<file path="src/rtl/shift_deserializer.sv">
// shift_deserializer: collects FROM/TO narrow beats (MSB chunk first) into one
// FROM-bit word and holds it behind a valid/ready handshake.

// One TO-bit slice of the partial-word accumulator.
module shift_deserializer_lane #(
  parameter int W = 4
) (
  input  logic         clk,
  input  logic         reset,
  input  logic         load,
  input  logic         clear,
  input  logic [W-1:0] d,
  output logic [W-1:0] q
);

  // Clear wins over load so a completing beat leaves the slice empty.
  always_ff @(posedge clk or posedge reset) begin
    if (reset)      q <= '0;
    else if (clear) q <= '0;
    else if (load)  q <= d;
  end

endmodule

module shift_deserializer #(
  parameter int FROM     = 32,
  parameter int LOG2FROM = 5,
  parameter int TO       = 4
) (
  input  logic            clk,
  input  logic            reset,
  input  logic [TO-1:0]   data_i,
  input  logic            valid_i,
  output logic            ready_o,
  input  logic            flush_i,
  output logic [FROM-1:0] data_o,
  output logic            valid_o,
  input  logic            ready_i
);

  // FROM must be a multiple of TO with at least two beats per word.
  localparam int R  = FROM / TO;
  localparam int CW = LOG2FROM + 1;
  localparam logic [CW-1:0] LAST = CW'(R - 1);

  logic [CW-1:0]            cnt;
  // Only R-1 slices are stored: the final beat goes straight to data_o.
  logic [R-2:0][TO-1:0]     acc;
  logic [R-1:0][TO-1:0]     shifted;
  logic                     last, accept, complete;

  assign last     = (cnt == LAST);
  // Only the completing beat stalls, and only while the held word is unread.
  assign ready_o  = !(last && valid_o && !ready_i);
  assign accept   = valid_i && ready_o && !flush_i;
  assign complete = accept && last;
  // Older beats move one slice up; the new beat enters at the LSBs.
  assign shifted  = {acc, data_i};

  genvar j;
  generate
    for (j = 0; j < R - 1; j++) begin : g_lane
      shift_deserializer_lane #(.W(TO)) u_lane (
        .clk   (clk),
        .reset (reset),
        .load  (accept),
        .clear (flush_i || complete),
        .d     (shifted[j]),
        .q     (acc[j])
      );
    end
  endgenerate

  // Beat counter: wraps on completion, zeroed by flush.
  always_ff @(posedge clk or posedge reset) begin
    if (reset)        cnt <= '0;
    else if (flush_i) cnt <= '0;
    else if (accept)  cnt <= last ? '0 : cnt + CW'(1);
  end

  // Output register: new word on completion, otherwise drop valid once consumed.
  always_ff @(posedge clk or posedge reset) begin
    if (reset) begin
      data_o  <= '0;
      valid_o <= 1'b0;
    end else if (complete) begin
      data_o  <= shifted;
      valid_o <= 1'b1;
    end else if (ready_i) begin
      valid_o <= 1'b0;
    end
  end

endmodule
</file>
<file path="config.mk">
export PLATFORM = ihp-sg13g2
export DESIGN_NAME = shift_deserializer
export DESIGN_NICKNAME = d
export VERILOG_FILES = /design/src/rtl/shift_deserializer.sv
export SDC_FILE = /design/constraint.sdc
export NUM_CORES = 1
export LEC_CHECK = 0
export CORE_ASPECT_RATIO = 0.75
export CORE_MARGIN = 22
export CORE_UTILIZATION = 45
export CTS_CLUSTER_DIAMETER = 30
export DETAILED_ROUTE_END_ITERATION = 12
export DONT_BUFFER_PORTS = 1
export PLACE_DENSITY_LB_ADDON = 0.15
export RECOVER_POWER = 25
export SLEW_MARGIN = 20
export SYNTH_ARGS = -nofsm -noshare
export SYNTH_HDL_FRONTEND = slang
export SYNTH_SLANG_ARGS = --single-unit
export TNS_END_PERCENT = 10
</file>
<file path="constraint.sdc">
create_clock -name clk -period 2 [get_ports clk]
set_input_delay 0.3 -clock clk [delete_from_list [all_inputs] [get_ports clk]]
set_output_delay 0.3 -clock clk [all_outputs]
set_load 0.005 [all_outputs]
</file>
==> results of run 1 <==
-- cells by family after synthesis --
family                    count (synthesis)  share of synthesized area (%)
buffers and inverters                    11                           2.78
and+or+nand+nor                          52                           9.85
AOI/OAI and AO/OA                        36                           8.86
xor gates and xnor gates                  2                          0.586
muxes                                    32                           11.7
DFF                                      67                           66.2
-- through the flow --
stage | cell area, um2 | util [%] | hold slack (ns)
floorplan | 4960 | - | 0.280
global placement | 5000 | 47.5 | 0.302
detailed placement | 5000 | 47.5 | 0.302
CTS | 5460 | 51.9 | 0.00877
global route | 5470 | 52.1 | 0.000704
finish | 5470 | 52.1 | 0.0291
-- registers in the layout, summed over array words and instances, names as in the netlist --
name,flops
cnt,6
g_lane.u_lane.q,28
valid_o,1
data_o,32
-- worst max-delay path: stages (launching register included) --
cell      delay [ns]
dfrbpq_1        0.24
and3_2          0.19
and2_1          0.12
nand2_2         0.14
buf_2           0.17
buf_1           0.20
mux2_1          0.17
-- cells in the final DEF, fill, tap and decap left out, types with 3 or more instances in the layout --
cell	instances
nor2_1	3
buf_1	20
mux2_1	32
dfrbpq_1	67
buf_8	16
and2_1	29
a21o_1	28
nand2_1	4
inv_1	15
a21oi_1	4
nand2b_1	3
-- power by group through the flow --
| stage | Combinational (mW) | Sequential, mW | Clock (mW) |
|---|---|---|---|
| floorplan | 0.0370 | 1.85 | 0 |
| global placement | 0.0436 | 1.85 | 0 |
| detailed placement | 0.0450 | 1.85 | 0 |
| CTS | 0.0454 | 1.83 | 1.02 |
| global route | 0.0512 | 1.83 | 1.08 |
| finish | 0.0462 | 1.83 | 1.00 |
-- layout make-up --
cell class	instances	area share [%]
flip-flops and latches	67	60.0
multi-input cells	122	28.1
clock buffers	17	7.16
repair buffers	22	3.12
clock inverters	13	1.29
inverters	3	0.398
-- what timing repair did --
| action | 4_1_cts | 5_1_grt |
|---|---|---|
| hold buffers | 0 | 1 |
| hold endpoints to repair | 0 | 4 |
| resized for setup | 0 | 0 |
-- metal layers --
| metal | global-route usage (%) | up-vias | part of all wire [%] |
|---|---|---|---|
| Metal5 | 0 | - | 0 |
| Metal4 | 0 | 0 | 0.99 |
| Metal3 | 8.61 | 22 | 47 |
| Metal2 | 12.1 | 746 | 52 |
| Metal1 | - | 815 | - |
-- path summary, 6_finish.rpt --
check / startpoint / to / slack, ns / cells past startpoint
setup / recovery: cnt[0] / data_o[22] / 0.64 / 6
hold / removal: flush_i / cnt[2] / 0.03 / 1
setup reg to reg: cnt[0] / data_o[22] / 0.64 / 6
hold reg to reg: g_lane[6].u_lane.q[2] / g_lane[6].u_lane.q[2] / 0.32 / 1
max in group asynchronous: reset / data_o[19] / 1.26 / 3
min in group asynchronous: reset / g_lane[0].u_lane.q[3] / 0.38 / 2
==> results.md, run 1 <==
- DR iter-0 viols: 66
- Crit path required time: roughly 2.2 ns
- CTS Sinks: 67
- Share of layout cells above drive strength 1: about a tenth
- Unrepaired setup endpoints after global routing: no
- CP Max Fanout: 8
- Clock slew at reported path FFs: 0.03 ns
- # port buffers: 0
- Setup TNS: 0 ns
- Share of total power in combinational logic: about 1.6%
- Synth area leaders: dfrbpq_1 (66%), mux2_1 (12%), a21o_1 (7.2%)
- Top cell type's share of synthesized area: 66.2%
- First-pass GRT wire length: about 12 mm
- Tot Pwr: 2.88 mW
- Total GRT Usage: under 10%
- Pin count of the biggest net entering global routing: 17
- Final setup vio count: 0
- Total number of vias: roughly 1600
- Ys Warns: 1
- Antenna diodes: 0
- Max-fanout violation count: 1
- Vias in the first global route: 1777
- Status: finished, violations left
- Sequential fraction of the synthesis area: 66.2%
- FF+latch area: about 3300 um2
- Worst slew pin tran: around 0.22 ns
- Nets: about 240
- Placed Cells incl. Taps: 213
- Fillers: approximately 570
- HPWL after detailed placement: a little under 6 mm
- Crit. End Element: flip-flop
- Worst setup margin: around 0.64 ns
- Htree depth: 4
- Startpoint types: flip-flop
- Post-Syn Area per Cell: between 20 and 25 um2
- Fmax: 738 MHz
- Most common cell in the netlist: dfrbpq_1
- Max Cap Violations: 0
- Initial antenna violation count: 0
- GRT overflow: 0
- Post-CTS setup buffer count: 0
- Finished Layout Cells: ~240
- Clock network fraction of total power: 34.8%
- Clock tree buffer depth: 2
- Inserted Clock Buffers: 17
- Hold/Removal Path Class: input port to flip-flop
- Register bit total from synthesis: 67
- Fin crit share: 67.8%
- Pwr Density: around 530 nW/um2
- Die Y: between 100 and 150 um
- Die width: approximately 170 um
- Synth cell types: 25
- Routed Wire Length: roughly 8 mm
- Most frequent cells after synthesis: dfrbpq_1 (67), mux2_1 (32), and2_1 (29)
- Metal2 WL: between 4 and 5 mm
- Sequential Power Share: approximately 64%
- Final ANT Viol Nets: 0
- Sw frac: between 10% and 20%
- Area grow syn2layout: 10.4%
- Switching power total: ~0.42 mW
- Cells after Synth: 200
- VDD IR-drop max: 5520 uV
- Period minus WS final: 1.36 ns
- Avg Vias per Cell: 6.49
- Core ar.: ~11000 um2
- Worst skew pair latency: 0.33 ns
- GPL Wtd Cong: about 0.48
- Root buffer cell: buf_4
- Clock Skew: about 0.0046 ns
- Max_slew headroom: between 90% and 100%
- Cell Rows: 23
- P_leak: 348 nW
- Final routed DRC violation total: 0
- TritonCTS clock tree: done
- Num ports: 43
- Internal power: 2.46 mW
- Top FF cell, synth: dfrbpq_1
- Metal3 WL post-DR: 3.70 mm
- Fin. Hold Viols: 0
- Tap cell count: 0
- DR pass1 iterations: 4
- Post-synth design cell area: just under 5000 um2
- Critical path class: flip-flop to flip-flop
- Yosys top cell by area: dfrbpq_1
- Die footprint: 22300 um2
- Fin. max-slew vios: 0
- Initial Util: 47.1%
- Multi-input gate area: ~1500 um2
- Violated checks: max-fanout violations
- Syn Nets: about 210
- Worst endpoint data arrival time: ~1.6 ns
- Post-Place Setup Slack: roughly 0.64 ns
- Metal4 WL: between 70 and 80 um
- Routed len/inst: approximately 32 um
No activity file was read; power rests on OpenSTA's default activity.
==> run 2, diff against run 1 <==
--- a/config.mk
+++ b/config.mk
@@ -5,6 +5,7 @@
 export SDC_FILE = /design/constraint.sdc
 export NUM_CORES = 1
 export LEC_CHECK = 0
+export ABC_AREA = 1
 export CORE_ASPECT_RATIO = 0.75
 export CORE_MARGIN = 22
 export CORE_UTILIZATION = 45
==> constraint.sdc (replaced) <==
create_clock -name clk -period 1.2 [get_ports clk]
set_input_delay 0.18 -clock clk [delete_from_list [all_inputs] [get_ports clk]]
set_output_delay 0.18 -clock clk [all_outputs]
set_load 0.005 [all_outputs]
==> run 2 against run 1 <==
Compared with the run above:
- total power is 67% higher
- sequential share of layout area is 2.9 points lower
- largest power group unchanged
- the run still ends with max-fanout violations unresolved
- flip-flop and latch count stayed put
==> results.md, run 2 <==
- Status: finished, violations left
- Violated checks: max-fanout violations
- Max-fanout violation count: 1
- Yosys top cell by area: dfrbpq_1
- Die Y: roughly 140 um
- Clock Skew: 0.00422 ns
- Die width: between 150 and 200 um
- Max Cap Violations: 0
- Hold Path Depth: 3
- Worst endpoint data arrival time: about 1.3 ns
- Die footprint: 22500 um2
- Nets: approximately 340
- GRT overflow: 0
- Critical path class: flip-flop to flip-flop
- Metal3 WL post-DR: approximately 4 mm
- Sw frac: between 10 and 15%
- Fmax: approximately 900 MHz
- Final setup vio count: 0
- Initial Util: between 40 and 50%
- Cell Rows: 24
- TritonCTS clock tree: done
- Worst setup margin: 0.0905 ns
- Total number of vias: approximately 2000
- Sequential Power Share: between 60 and 70%
- HPWL after detailed placement: around 6.3 mm
- Commonest non-fill, non-tap cell in the layout: dfrbpq_1
- DR pass1 iterations: 4
- Syn Nets: roughly 290
- Post-Place Setup Slack: 0.0616 ns
- Initial antenna violation count: 0
- Metal4 WL: between 30 and 40 um
- Fin crit share: around 92%
- Fin. max-slew vios: 0
- Hold/Removal Path Class: input port to flip-flop
- Core ar.: ~11000 um2
- DR iter-0 viols: 75
- Post-Syn Area per Cell: between 15 and 20 um2
- VDD IR-drop max: roughly 9700 uV
- Max reg flops: 32
- Largest reg by FF count: data_o
- Share of layout cells above drive strength 1: 10.3%
- Crit. End Element: flip-flop
- Sequential fraction of the synthesis area: around 65%
- Num ports: 43
- Htree depth: 4
- GPL Wtd Cong: between 0.4 and 0.5
- Root buffer cell: buf_4
- Biggest regs: data_o x32, g_lane.u_lane.q x28, cnt x6
- Reg2Reg Depth: 7
- Worst skew pair latency: roughly 0.33 ns
- Synth cell types: 18
- Post-synth design cell area: between 5000 and 6000 um2
- Routed len/inst: about 25 um
- Clock slew at reported path FFs: 0.03 ns
- Total GRT Usage: under 10%
- Pwr Density: about 840 nW/um2
- Placed Cells incl. Taps: just over 300
- Metal2 WL: about 4.5 mm
- Finished Layout Cells: about 340
- Share of total power in combinational logic: about 2.3%
- Tap cell count: 0
- Switching power total: slightly above 0.7 mW
- Final ANT Viol Nets: 0
- Clock tree buffer depth: 2
- Critical path cell sequence: nor2_1, nand2b_1, nor2_2, nand4_1, buf_2, buf_1, o21ai_1
- Fin. Hold Viols: 0
- Commonest non-fill, non-tap cells in the layout: dfrbpq_1 (66), o21ai_1 (63), nand2_1 (59), inv_1 (53), buf_1 (26)
- Avg Vias per Cell: roughly 5.8
- Synth area leaders: dfrbpq_1 (65%), o21ai_1 (11%), nand2_1 (8.5%)
- CP Max Fanout: 7
- Worst slew pin tran: 0.247 ns
- Internal power: roughly 4.1 mW
- Antenna diodes: 0
- Max_slew headroom: 90.2%
- Area grow syn2layout: 14.5%
- Register bit total from synthesis: 67
- Top cell type's share of synthesized area: around 65%
- CTS Sinks: between 60 and 70
- Slowest cell on the critical path: dfrbpq_2
- Ys Warns: 1
- Top FF cell, synth: dfrbpq_1
- Tot Pwr: approximately 4.8 mW
- First-pass GRT wire length: 13.8 mm
- # port buffers: 0
- Startpoint types: flip-flop
- CP max stage delay: 0.20 ns
- Inserted Clock Buffers: 17
- Routed Wire Length: 8.53 mm
- Period minus WS final: approximately 1.1 ns
- Clock network fraction of total power: about a third
- Most common cell in the netlist: dfrbpq_1
- Most frequent cells after synthesis: dfrbpq_1 (67), o21ai_1 (63), nand2_1 (59)
- P_leak: between 300 and 400 nW
- Setup TNS: 0 ns
- Pin count of the biggest net entering global routing: 17
- Vias in the first global route: roughly 2100
- Cells after Synth: between 200 and 300
- Final routed DRC violation total: 0
- Unrepaired setup endpoints after global routing: no
- Crit path required time: around 1.4 ns
[run 2: cell count changes in the layout (fill, tap and decap cells not counted), sizes merged, moves of 28 or more]
cell and delta:
a21o -28, and2 -29, nand2 +57, inv +37, o21ai +61, mux2 -32
[run 2: through the flow]
step	cell area, um2	hold slack [ns]	util, %
4_1_cts	5720	0.0299	51.7
2_1_floorplan	5030	0.239	-
3_5_place_dp	5140	0.241	46.5
3_3_place_gp	5140	0.243	46.5
6_report	5750	0.0473	52.0
5_1_grt	5750	0.0481	52.0
[run 2: power by group through the flow]
stage	clock [mW]	combinational [mW]	sequential, mW
after floorplan	0	0.0691	3.08
after global placement	0	0.0967	3.08
after detailed placement	0	0.0978	3.08
after CTS	1.69	0.116	3.05
after global routing	1.79	0.128	3.05
final	1.66	0.113	3.05
[run 2: worst paths after layout]
check / end / slack [ns] / from
max: data_o[31] / 0.09 / cnt[3]
max in group asynchronous: g_lane[4].u_lane.q[3] / 0.64 / reset
max reg2reg: data_o[31] / 0.09 / cnt[3]
min in group asynchronous: data_o[3] / 0.23 / reset
min reg2reg: g_lane[2].u_lane.q[3] / 0.29 / g_lane[1].u_lane.q[3]
min: cnt[2] / 0.05 / valid_i
[run 2: what timing repair did]
| action | CTS | global route |
|---|---|---|
| gates resized for setup | 0 | 12 |
| hold endpoints to repair | 17 | 0 |
| hold buffers | 7 | 0 |
| setup buffers | 0 | 2 |
| setup endpoints to repair | 0 | 41 |
[run 2: final cells by class]
class / count / area [um2]
clock buffers: 17 / 392
multi-input cells: 159 / 1350
fillers: 639 / 5310
inverters: 40 / 218
clock inverters: 13 / 70.8
flip-flops and latches: 67 / 3280
repair buffers: 45 / 434
[run 2: cells by family (layout without fill, tap and decap cells)]
group                  after synthesis  after routing  share of synthesized area (%)
AO/OA/AOI/OAI                       66             66                           11.9
buffers and inverters               54            115                           7.73
flip-flops                          67             67                           65.3
XOR/XNOR                             1              1                          0.289
AND/OR/NAND/NOR                     92             92                           14.7
[run 2: critical path, delay by kind of cell, from the launching register on]
kind / cells / cell delay [ns]
buf+inv: 2 / 0.29
compound gates: 1 / 0.09
flops: 1 / 0.20
simple gates: 4 / 0.40
[run 2: routing by layer]
metal / track usage, % / vias to the layer above / part of all wire (%)
Metal5: 0 / - / 0
Metal4: 0 / 0 / 0.39
Metal3: 9.21 / 14 / 47
Metal2: 13.6 / 879 / 52
Metal1: - / 1071 / -
==> run 3, diff against run 2 <==
==> constraint.sdc (replaced) <==
create_clock -name clk -period 1.2 [get_ports clk]
set_input_delay 0.24 -clock clk [delete_from_list [all_inputs] [get_ports clk]]
set_output_delay 0.24 -clock clk [all_outputs]
set_load 0.005 [all_outputs]
==> run 3 against run 2 <==
Compared with the run above:
- critical path depth fell by 2
- register-to-register slack improved by 0.03 ns
- sequential power barely moved
- clock-buffer cell count did not move
- largest cell class unchanged
- highest routed layer unchanged
- die area did not move
- non-clock buffer count fell by 6
- the flow still finishes with violations (max-fanout violations)
- worst setup slack got worse by 0.028 ns
- cell count fell by 1.8%
==> results.md, run 3 (synthesized netlist as in run 2, its figures left out) <==
- Status: finished, violations left
- Violated checks: max-fanout violations
- Routed Wire Length: approximately 8.4 mm
- Worst endpoint data arrival time: roughly 0.90 ns
- Sequential Power Share: 63.4%
- Avg Vias per Cell: approximately 5.8
- R2R setup slack: ~0.12 ns
- Metal3 WL post-DR: 4.04 mm
- Final routed DRC violation total: 0
- First-pass GRT wire length: between 10 and 15 mm
- Setup TNS: 0 ns
- Max reg flops: 32
- Biggest regs: data_o x32, g_lane.u_lane.q x28, cnt x6
- Post-CTS setup buffer count: 0
- Worst slew pin tran: 0.228 ns
- P_leak: roughly 360 nW
- Total GRT Usage: 5.48%
- Post-Place Setup Slack: 0.0890 ns
- Commonest non-fill, non-tap cells in the layout: o21ai_1 (63), dfrbpq_1 (63), nand2_1 (58), inv_1 (53), buf_1 (27)
- Fin crit share: between 90% and 100%
- Die footprint: 22500 um2
- Routed len/inst: roughly 25 um
- Hold slack: roughly 0.02 ns
- Hold Crit Endpoint: g_lane[4].u_lane.q[1]
- Metal4 WL: 163 um
- Reg2Reg Depth: 8
- Area grow syn2layout: 12.9%
- Final setup vio count: 0
- Die width: 166 um
- Clock network fraction of total power: between 30 and 40%
- Reg2Reg Launch Point: cnt[3]
- Fmax: 879 MHz
- Fillers: 644
- Pwr Density: between 800 and 900 nW/um2
- Nets: approximately 330
- Core ar.: ~11000 um2
- Internal power: between 4 and 5 mW
- Worst r2r dst: g_lane[6].u_lane.q[2]
- # port buffers: 0
- Num ports: 43
- Crit path required time: ~0.96 ns
- Hold/Removal Path Class: input port to flip-flop
- Clock tree buffer depth: 2
- CP Max Fanout: 6
- Critical path class: flip-flop to output pin
- Share of layout cells above drive strength 1: around 11%
- Sw frac: 14.7%
- HPWL after detailed placement: between 6 and 7 mm
- Hold Path Depth: 2
- Worst setup margin: roughly 0.063 ns
- Crit. End Element: output pin
- DR iter-0 viols: between 50 and 60
- Clock slew at reported path FFs: 0.03 ns
- Antenna diodes: 0
- Final ANT Viol Nets: 0
- Htree depth: 4
- Die Y: approximately 140 um
- Startpoint types: flip-flop
- FF+latch area: 3290 um2
- GPL Wtd Cong: between 0.4 and 0.5
- Metal2 WL: ~4.2 mm
- Root buffer cell: buf_4
- DR pass1 iterations: 4
- Max-fanout violation count: 1
- TritonCTS clock tree: done
- Inserted Clock Buffers: 17
- Largest reg by FF count: data_o
- Layout Utilization: between 50% and 60%
- Setup crit start: cnt[3]
- Min-delay src: valid_i
- Max_slew headroom: 90.9%
- Initial antenna violation count: 0
- Clock Skew: 0.00255 ns
- Period minus WS final: around 1.1 ns
- Fin. Hold Viols: 0
- Tot Pwr: slightly below 5 mW
- Initial Util: a little under half
- Switching power total: approximately 0.71 mW
- CTS Sinks: between 60 and 70
- Share of total power in combinational logic: under 10%
- Fin. max-slew vios: 0
- VDD IR-drop max: approximately 8600 uV
- Worst skew pair latency: between 0.3 and 0.4 ns
- Cell Rows: 24
- Unrepaired setup endpoints after global routing: yes
- Pin count of the biggest net entering global routing: 17
- Total number of vias: 1937
- Vias in the first global route: around 2100
- Tap cell count: 0
- GRT overflow: 0
- Multi-input gate area: 1360 um2
- Max Cap Violations: 0
-- run 3: final cells by class --
type,count,area share [%]
Clock buffer,17,6.91
Clock inverter,13,1.25
Inverter,40,3.84
Timing Repair Buffer,39,5.98
Sequential cell,67,58.0
Multi-Input combinational cell,159,24.0
-- run 3: through the flow --
step | std cells | cell area, um2
after floorplan | 280 | 5030
after global placement | 301 | 5150
after detailed placement | 301 | 5150
after CTS | 334 | 5660
after global routing | 335 | 5670
final | 335 | 5670
-- run 3: repair_timing --
item                                    4_1_cts  5_1_grt
endpoints found under the setup margin        0       29
endpoints found under the hold margin         3        1
hold buffers                                  3        1
gates resized for setup                       0       10
-- run 3: worst max-delay path, cell delays in order (launching register included) --
cell,delay [ns]
dfrbpq_2,0.21
nor2_2,0.06
nand2b_1,0.07
nor2_2,0.08
nand2_2,0.06
buf_2,0.09
-- run 3: power by group through the flow --
| stage | logic [mW] | clock network, mW | registers [mW] |
|---|---|---|---|
| finish | 0.101 | 1.66 | 3.05 |
| global route | 0.115 | 1.78 | 3.05 |
| CTS | 0.105 | 1.70 | 3.05 |
| detailed placement | 0.0982 | 0 | 3.08 |
| global placement | 0.0982 | 0 | 3.08 |
| floorplan | 0.0691 | 0 | 3.08 |
-- run 3: layer usage --
layer | vias to the layer above | track usage, % | part of all wire (%)
Metal1 | 1056 | - | -
Metal2 | 852 | 13.3 | 50
Metal3 | 29 | 9.17 | 48
Metal4 | 0 | 0 | 1.9
Metal5 | - | 0 | 0
-- run 3: how the worst max path moves through the flow --
stage | cells past startpoint | to | slack, ns
floorplan | 1 | cnt[0] | 0.17
global placement | 8 | g_lane[1].u_lane.q[2] | 0.11
detailed placement | 7 | g_lane[6].u_lane.q[2] | 0.09
CTS | 4 | ready_o | 0.01
global route | 4 | ready_o | -0.02
finish | 5 | ready_o | 0.06
